===== src/rtl/uart_pkg.sv =====
// Shared types and constants for the UART level receiver.
// rx_state_t : receiver FSM states
// ASCII_*    : command characters understood by the level parser
// LEVEL_W    : width of the level output
package uart_pkg;

  typedef enum logic [2:0] {
    WAIT_HIGH,
    IDLE,
    START,
    DATA,
    STOP
  } rx_state_t;

  localparam logic [7:0] ASCII_0     = 8'h30;
  localparam logic [7:0] ASCII_9     = 8'h39;
  localparam logic [7:0] ASCII_PLUS  = 8'h2B;
  localparam logic [7:0] ASCII_MINUS = 8'h2D;
  localparam logic [7:0] ASCII_F_UC  = 8'h46;
  localparam logic [7:0] ASCII_F_LC  = 8'h66;

  localparam int LEVEL_W = 4;

endpackage


===== src/rtl/uart_rx_byte.sv =====
// 8N1 UART byte receiver with a two-flop input synchroniser.
// clk          : system clock, rising edge
// rst          : synchronous active-high reset
// rx_i         : asynchronous serial line, idle high
// byte_o       : last correctly framed byte
// byte_valid_o : one-cycle pulse when byte_o updates
// frame_err_o  : one-cycle pulse when a stop bit is sampled low
module uart_rx_byte
  import uart_pkg::*;
#(
  parameter int CLKS_PER_BIT = 434
) (
  input  logic       clk,
  input  logic       rst,
  input  logic       rx_i,
  output logic [7:0] byte_o,
  output logic       byte_valid_o,
  output logic       frame_err_o
);

  localparam int CNT_W = $clog2(CLKS_PER_BIT);
  localparam logic [CNT_W-1:0] FULL_LAST = CNT_W'(CLKS_PER_BIT - 1);
  localparam logic [CNT_W-1:0] HALF_LAST = CNT_W'(CLKS_PER_BIT / 2 - 1);

  logic             sync_meta;
  logic             rxs;
  rx_state_t        state;
  rx_state_t        state_next;
  logic [CNT_W-1:0] cnt;
  logic [CNT_W-1:0] cnt_next;
  logic [2:0]       bit_idx;
  logic [2:0]       bit_idx_next;
  logic [7:0]       shift;
  logic [7:0]       shift_next;
  logic             load;
  logic             bad_stop;

  // Next-state logic. In WAIT_HIGH the counter measures a run of idle-high
  // cycles; elsewhere it measures the position inside the current bit.
  // START waits half a bit so every later sample lands mid-bit.
  always_comb begin
    state_next   = state;
    cnt_next     = cnt;
    bit_idx_next = bit_idx;
    shift_next   = shift;
    load         = 1'b0;
    bad_stop     = 1'b0;
    unique case (state)
      WAIT_HIGH: begin
        if (!rxs) begin
          cnt_next = '0;
        end else if (cnt == FULL_LAST) begin
          cnt_next   = '0;
          state_next = IDLE;
        end else begin
          cnt_next = cnt + CNT_W'(1);
        end
      end
      IDLE: begin
        cnt_next = '0;
        if (!rxs) begin
          bit_idx_next = '0;
          state_next   = START;
        end
      end
      START: begin
        if (cnt == HALF_LAST) begin
          cnt_next   = '0;
          state_next = rxs ? IDLE : DATA;
        end else begin
          cnt_next = cnt + CNT_W'(1);
        end
      end
      DATA: begin
        if (cnt == FULL_LAST) begin
          cnt_next   = '0;
          shift_next = {rxs, shift[7:1]};
          if (bit_idx == 3'd7) begin
            state_next = STOP;
          end else begin
            bit_idx_next = bit_idx + 3'd1;
          end
        end else begin
          cnt_next = cnt + CNT_W'(1);
        end
      end
      STOP: begin
        if (cnt == FULL_LAST) begin
          cnt_next = '0;
          if (rxs) begin
            load       = 1'b1;
            state_next = IDLE;
          end else begin
            bad_stop   = 1'b1;
            state_next = WAIT_HIGH;
          end
        end else begin
          cnt_next = cnt + CNT_W'(1);
        end
      end
      default: begin
        state_next = WAIT_HIGH;
        cnt_next   = '0;
      end
    endcase
  end

  // State, datapath and output registers. The synchroniser resets to the
  // idle-high level so reset itself never looks like a start bit.
  always_ff @(posedge clk) begin
    if (rst) begin
      sync_meta    <= 1'b1;
      rxs          <= 1'b1;
      state        <= WAIT_HIGH;
      cnt          <= '0;
      bit_idx      <= '0;
      shift        <= '0;
      byte_o       <= '0;
      byte_valid_o <= 1'b0;
      frame_err_o  <= 1'b0;
    end else begin
      sync_meta    <= rx_i;
      rxs          <= sync_meta;
      state        <= state_next;
      cnt          <= cnt_next;
      bit_idx      <= bit_idx_next;
      shift        <= shift_next;
      byte_valid_o <= load;
      frame_err_o  <= bad_stop;
      if (load) begin
        byte_o <= shift;
      end
    end
  end

endmodule


===== src/rtl/uart_level_rx.sv =====
// UART front end for the LED bar display: receives bytes and interprets
// ASCII level commands ('0'..'9', 'F'/'f', '+', '-').
// clk           : system clock, rising edge
// rst           : synchronous active-high reset
// rx_i          : asynchronous serial line, idle high
// byte_o        : last correctly framed byte
// byte_valid_o  : one-cycle pulse when byte_o updates
// frame_err_o   : one-cycle pulse on a bad stop bit
// level_o       : current level 0..LEVEL_MAX
// level_valid_o : one-cycle pulse on every level write
module uart_level_rx
  import uart_pkg::*;
#(
  parameter int CLK_FREQ  = 50_000_000,
  parameter int BAUD      = 115200,
  parameter int LEVEL_MAX = 10
) (
  input  logic               clk,
  input  logic               rst,
  input  logic               rx_i,
  output logic [7:0]         byte_o,
  output logic               byte_valid_o,
  output logic               frame_err_o,
  output logic [LEVEL_W-1:0] level_o,
  output logic               level_valid_o
);

  localparam int CLKS_PER_BIT = CLK_FREQ / BAUD;
  localparam logic [LEVEL_W-1:0] LVL_MAX = LEVEL_W'(LEVEL_MAX);

  logic [LEVEL_W-1:0] digit;
  logic [LEVEL_W-1:0] level_next;
  logic               level_write;

  uart_rx_byte #(
    .CLKS_PER_BIT(CLKS_PER_BIT)
  ) u_rx (
    .clk          (clk),
    .rst          (rst),
    .rx_i         (rx_i),
    .byte_o       (byte_o),
    .byte_valid_o (byte_valid_o),
    .frame_err_o  (frame_err_o)
  );

  // ASCII digits carry their value in the low nibble; clamp in case the
  // ceiling is configured below 9.
  assign digit = (byte_o[3:0] > LVL_MAX) ? LVL_MAX : byte_o[3:0];

  // Command decode for the byte just received; unknown bytes write nothing.
  always_comb begin
    level_next  = level_o;
    level_write = 1'b0;
    if (byte_valid_o) begin
      if (byte_o >= ASCII_0 && byte_o <= ASCII_9) begin
        level_next  = digit;
        level_write = 1'b1;
      end else if (byte_o == ASCII_F_UC || byte_o == ASCII_F_LC) begin
        level_next  = LVL_MAX;
        level_write = 1'b1;
      end else if (byte_o == ASCII_PLUS) begin
        level_next  = (level_o < LVL_MAX) ? level_o + LEVEL_W'(1) : LVL_MAX;
        level_write = 1'b1;
      end else if (byte_o == ASCII_MINUS) begin
        level_next  = (level_o != '0) ? level_o - LEVEL_W'(1) : '0;
        level_write = 1'b1;
      end
    end
  end

  // Level register; the pulse fires on every write, even if the value holds.
  always_ff @(posedge clk) begin
    if (rst) begin
      level_o       <= '0;
      level_valid_o <= 1'b0;
    end else begin
      level_valid_o <= level_write;
      if (level_write) begin
        level_o <= level_next;
      end
    end
  end

endmodule


===== config.mk =====
export PLATFORM = asap7
export DESIGN_NAME = uart_level_rx
export DESIGN_NICKNAME = d
export VERILOG_FILES = /design/src/rtl/uart_pkg.sv /design/src/rtl/uart_rx_byte.sv /design/src/rtl/uart_level_rx.sv
export SDC_FILE = /design/constraint.sdc
export NUM_CORES = 1
export LEC_CHECK = 0
export ABC_AREA = 1
export BUFFER_PORTS_ARGS = -buffer_cell BUFx2_ASAP7_75t_R
export CORE_MARGIN = 2.5
export CORE_UTILIZATION = 50
export CORNER = TC
export DETAILED_ROUTE_END_ITERATION = 8
export HOLD_SLACK_MARGIN = 12.0
export PLACE_DENSITY = 0.77
export SYNTH_ARGS = -nofsm -noshare
export SYNTH_HDL_FRONTEND = slang
export SYNTH_HIERARCHICAL = 1
export SYNTH_MINIMUM_KEEP_SIZE = 0
export SYNTH_SLANG_ARGS = --single-unit

===== constraint.sdc =====
# times in ps, capacitances in fF
create_clock -name clk -period 400 [get_ports clk]
set_input_delay 40 -clock clk [delete_from_list [all_inputs] [get_ports clk]]
set_output_delay 40 -clock clk [all_outputs]
set_load 10 [all_outputs]

# Yosys cells after proc, flatten, opt, wreduce, memory -nomap -nowiden
# Cells that the tools add are included.
[word_totals]
latch_bits = 0
out_inout_bits = 15
mem_bits_ro = 0
register_bits = 40
mem_bits_rw = 0
mem_count = 0
elab_cells = 86
[op_classes]
mux = 34
shift = 0
n_reduce_logical = 12
n_bitwise = 2
n_div = 0
eq_ne = 19
n_mul = 0
magnitude_cmp = 4
addsub = 4
[op_table]
columns = ["cell", "n"]
rows = [
  ["$mux 3", 10],
  ["$mux 4", 7],
  ["$mux 9", 3],
  ["$pmux 9 s3", 1],
  ["$eq 8x6->1 const B", 2],
  ["$eq 8x7->1 const B", 2],
  ["$pmux 3 s5", 1],
  ["$ne 2x1->1 const B", 6],
  ["$mux 1", 10],
  ["$add 9x1->9 const B", 1],
  ["$eq 9x8->1 const B", 1],
  ["$eq 9x9->1 const B", 1],
  ["$ge 8x6->1 const B", 1],
  ["$le 8x6->1 const B", 1],
  ["$reduce_bool 4->1", 2],
  ["$reduce_and 7->1", 1],
  ["$eq 3x2->1 const B", 2],
  ["$eq 3x3->1 const B", 2],
  ["$pmux 3 s2", 1],
  ["$add 4x1->4 const B", 1],
  ["$gt 4x4->1 const B", 1],
  ["$lt 4x4->1 const B", 1],
  ["$ne 2x2->1 const B", 2],
  ["$reduce_and 4->1", 1],
  ["other kinds (13)", 14],
]

# Depth between registers and ports, before layout
[logic_depth]
depth_word = 7
depth_mapped = 11

# Hierarchy
# The synthesis kept the hierarchy.
[modules_own_cells]
columns = ["module", "cells_each", "n_inst", "area_per_inst_um2"]
rows = [
  ["uart_rx_byte", 198, 1, 26.506],
  ["uart_level_rx", 106, 1, 11.197],
]

# Least setup slack after synthesis
# OpenSTA, ideal clock, no wires.
[synth_path]
kind = "flip-flop to flip-flop"
from = "register u_rx.byte_o[4]"
to = "register level_o[1]"
setup_ps = 20.6
synth_period_minus_slack_ps = 295.9
n_path_buf = 0
path_stages_with_launch = 9
arrival_time_ps = 275.2
path_slack_ps = 104.1
path_cell_list = "DFFHQNx1 > INVx1 > AND2x2 > NAND3x2 > NAND2x2 > OAI21x1 > NOR2x1 > NAND2x1 > NAND2x2"
[synth_via]
elab_chain_len = 7
word_cells_on_any_way = 18
classes_between = "order compare (2); eq/ne (4); mux (8); reduce/logical (4)"
[synth_lines]
columns = ["item", "line_no", "rtl"]
rows = [
  ["from (decl)", "uart_rx_byte.sv:16", "output logic [7:0] byte_o,"],
  ["from (signal assigned)", "uart_rx_byte.sv:131", "byte_o <= shift;"],
  ["$eq 8x6->1", "uart_level_rx.sv:64", "end else if (byte_o == ASCII_MINUS) begin"],
  ["$mux 1", "uart_level_rx.sv:64", ""],
  ["$mux 1", "uart_level_rx.sv:61", "end else if (byte_o == ASCII_PLUS) begin"],
  ["$mux 1", "uart_level_rx.sv:58", "end else if (byte_o == ASCII_F_UC || byte_o == ASCII_F_LC) begin"],
  ["$mux 1", "uart_level_rx.sv:55", "if (byte_o >= ASCII_0 && byte_o <= ASCII_9) begin"],
  ["$mux 1", "uart_level_rx.sv:54", "if (byte_valid_o) begin"],
  ["$reduce_and 3->1 (no source line)", "-", ""],
  ["to (signal assigned)", "uart_level_rx.sv:79", "level_o <= level_next;"],
  ["to (decl)", "uart_level_rx.sv:24", "output logic [LEVEL_W-1:0] level_o,"],
]
# Parallel ways exist; a longest one is shown, timed or not.
# A chain may end at the register's enable or synchronous reset.

# Worst setup path after layout
[layout_path]
from = "register u_rx.state[1]"
to = "register u_rx.cnt[0]"
[layout_via]
elab_chain_len = 3
word_cells_on_any_way = 6
classes_between = "eq/ne (3); mux (1); reduce/logical (2)"
[layout_lines]
columns = ["item", "line_no", "rtl"]
rows = [
  ["from (decl)", "uart_rx_byte.sv:27", "rx_state_t state;"],
  ["from (signal assigned)", "uart_rx_byte.sv:124", "state <= state_next;"],
  ["$eq 3x2->1 or $eq 3x3->1 (tied branches)", "uart_rx_byte.sv:48", "unique case (state)"],
  ["$reduce_or 2->1 (no source line)", "-", ""],
  ["$pmux 9 s3 (*)", "uart_rx_byte.sv:48", ""],
  ["to (signal assigned)", "uart_rx_byte.sv:125", "cnt <= cnt_next;"],
  ["to (decl)", "uart_rx_byte.sv:29", "logic [CNT_W-1:0] cnt;"],
]
# Mark *: on every way between the ends. The rest lies on a longest branch, timed or not.

==> results.cfg <==
[layout]
final_cell_area_sq_um = 40.52
finalNetCount = 324
drive_gt1_share_pct = 31.06
most-common-layout-cells = INVx1 (42), DFFHQNx1 (40), NAND2x1 (37)
fillers = 393
area_growth_pct = 7.463
antenna_cells = 0
final_common_cell = INVx1
instances_no_fill = 384

[timing]
worst_slew_margin_rel_pct = 56.84
clock_skew_ps = 5.840
timing.final.max_slew_violations = 0
fin_crit_ps = 295.1
hold_violations = 0
hold_ws_ps = 19.63
setup-tns-final_ps = 0
min_period_over_period_pct = 73.76
clock.fmax_mhz = 3389
setup_viol = 0
rsz0062_at_grt = false
tightestPinTransition_ps = 138.1

[floorplanning]
die_w_microns = 13.68
core_sq_um = 72.32
die_area_sq_um = 187.2
initial_core_util_pct = 52.14
die_h_microns = 13.68
io_pins = 18
rows = 31

[synthesis]
yosysUniqueCellTypes = 29
netlist_area_sq_um = 37.70
ys_ff_latch = 40
netlist.top_cell.by_area = DFFHQNx1
synthTopCellsByArea = DFFHQNx1 (31%), NAND2x1 (8.6%), NOR2x1 (8.1%)
synthArstFlopShare_pct = 0
ys.warnings.count = 33
ys.flop_type = DFFHQNx1
syn_nets = 307
syn_inst = 304
syn-mean-instance-area_sq_um = 0.1240
netlist.area_leader.share_pct = 30.94
ys_seq_area_share_pct = 30.94

[critical_path]
cp_max_fo = 9
endpoint_kind = register
worst_setup_path_start_kind = register
required_ps = 440
r2r_start = u_rx/state[1]
critPathKind = reg -> reg
cp-startpoint = u_rx/state[1]
arrival_ps = 335

[grt]
grt_max_degree = 18
grtUsageTotal_pct = 3.667
overflow = 0
grt_pass1_vias = 2151
grt_pass1_wl_microns = 955

[place]
dp_hpwl_microns = 447.7
placed_cells = 375
dpl_cell_area_sq_um = 39.37
portBuffers = 17
finalWeightedCongestion = 0.5336

[pwr]
clockPowerShare_pct = 31.4
power_density_nw_per_um2 = 7033
swShare_pct = 31.17
internal_power_mw = 0.1961
vdd_drop_max_uv = 3059
power_frac_seq_pct = 45.8
p_comb_share_pct = 22.8
p_leak_nw = 38.88
p_sw_mw = 0.08882
total_power_mw = 0.2850

[clock_network]
cts_root_buf = BUFx2
htreeDepth = 2
clkSinkCount = 40
clk_pin_slew_ps = 37
clock_path_buffers = 2
clk_latency_ps = 55
cts_buffers = 5
cts_setup_buffers = 0
tritoncts = done

[detailed_routing]
wl_per_cell_microns = 1.417
postRouteAntennaNets = 0
firstDrtPassIters = 2
drt_iter0_markers = 29
postRouteWirelength_microns = 544
via_per_inst = 5.875
remaining_drc_errors = 0
num_vias = 2256

[status]
outcome = completed

[job]
cap_violations = 0

[hold_path]
min_path_type = in -> reg
hold_start = rx_i
-- path summary, 6_finish.rpt --
| path | endpoint | depth (start not counted) | slack [ps] |
|---|---|---|---|
| max reg2reg | u_rx/cnt[0] | 7 | 105 |
| min | u_rx/sync_meta | 3 | 20 |
| max | u_rx/cnt[0] | 7 | 105 |
| min reg2reg | u_rx/rxs | 1 | 45 |
-- through the flow --
step                worst slack (ps)  util (%)
global route                   93.53     56.03
floorplan                      104.1         -
finish                         105.0     56.03
detailed placement             108.6     54.44
CTS                            104.9     56.03
global placement               111.7     54.44
-- flip-flops by register name, indices dropped and copies added (netlist names) --
register           count
level_o                4
level_valid_o          1
u_rx/bit_idx           3
u_rx/byte_o            8
u_rx/byte_valid_o      1
u_rx/cnt               9
u_rx/frame_err_o       1
u_rx/rxs               1
u_rx/shift             8
u_rx/state             3
u_rx/sync_meta         1
-- worst max-delay path, cell delays in order (launching register included) --
cell	delay, ps
DFFHQNx1	91
INVx3	23
AND3x1	33
OAI21x1	29
AND2x2	30
AO21x1	20
BUFx3	38
NOR2x2	15
-- synth_stat cells (2+ instances only) --
library cell  number
INVx2              7
NAND3x2            2
AND2x2            10
NAND3x1            6
OA21x2            12
BUFx12f            2
AO21x1             8
DFFHQNx1          40
OAI21x1           18
NAND2x1           37
AND3x1             7
AOI21x1           24
NAND2x2            8
OR3x1              4
BUFx6f             6
NOR2x1            35
OA211x2            8
INVx1             42
NOR2x2            14
XOR2x2             5
-- repair_timing --
action | CTS | global route
hold endpoints to repair | 1 | 0
hold buffers | 1 | 0
endpoints found under the setup margin | 0 | 0
gates resized for setup | 0 | 0
-- layout make-up --
type / instances / area (sq um) / area share, %
clock inverter: 1 / 0.07290 / 0.1799
inverter: 52 / 2.508 / 6.189
clock buffer: 7 / 1.006 / 2.483
multi-input combinational: 203 / 22.06 / 54.44
tap: 62 / 1.808 / 4.462
sequential: 40 / 11.66 / 28.79
timing repair buffer: 19 / 1.400 / 3.454
-- power by group through the flow --
stage | clock network [mW] | registers, mW | logic (mW)
floorplan | 0 | 0.136 | 0.0645
global placement | 0 | 0.136 | 0.0647
detailed placement | 0 | 0.136 | 0.0651
CTS | 0.0905 | 0.130 | 0.0654
global route | 0.0938 | 0.131 | 0.0683
finish | 0.0894 | 0.130 | 0.0651
-- cells by family (layout without fill, tap and decap cells) --
group                  after synthesis  after routing  share of synthesized area (%)
AND/OR/NAND/NOR                    128            128                          35.81
AO/OA/AOI/OAI                       70             70                          20.57
buffers and inverters               61             79                          10.56
flip-flops                          40             40                          30.94
XOR/XNOR                             5              5                          2.127
-- layer usage --
layer	vias to the layer above	GRT usage (%)	wire length (microns)
M5	0	0.8820	11
M3	59	7.444	279
M1	983	-	-
M6	0	0	0
M4	13	1.134	26
M2	1201	8.196	226
M7	-	0	0
Power figures use the tool's default switching activity.
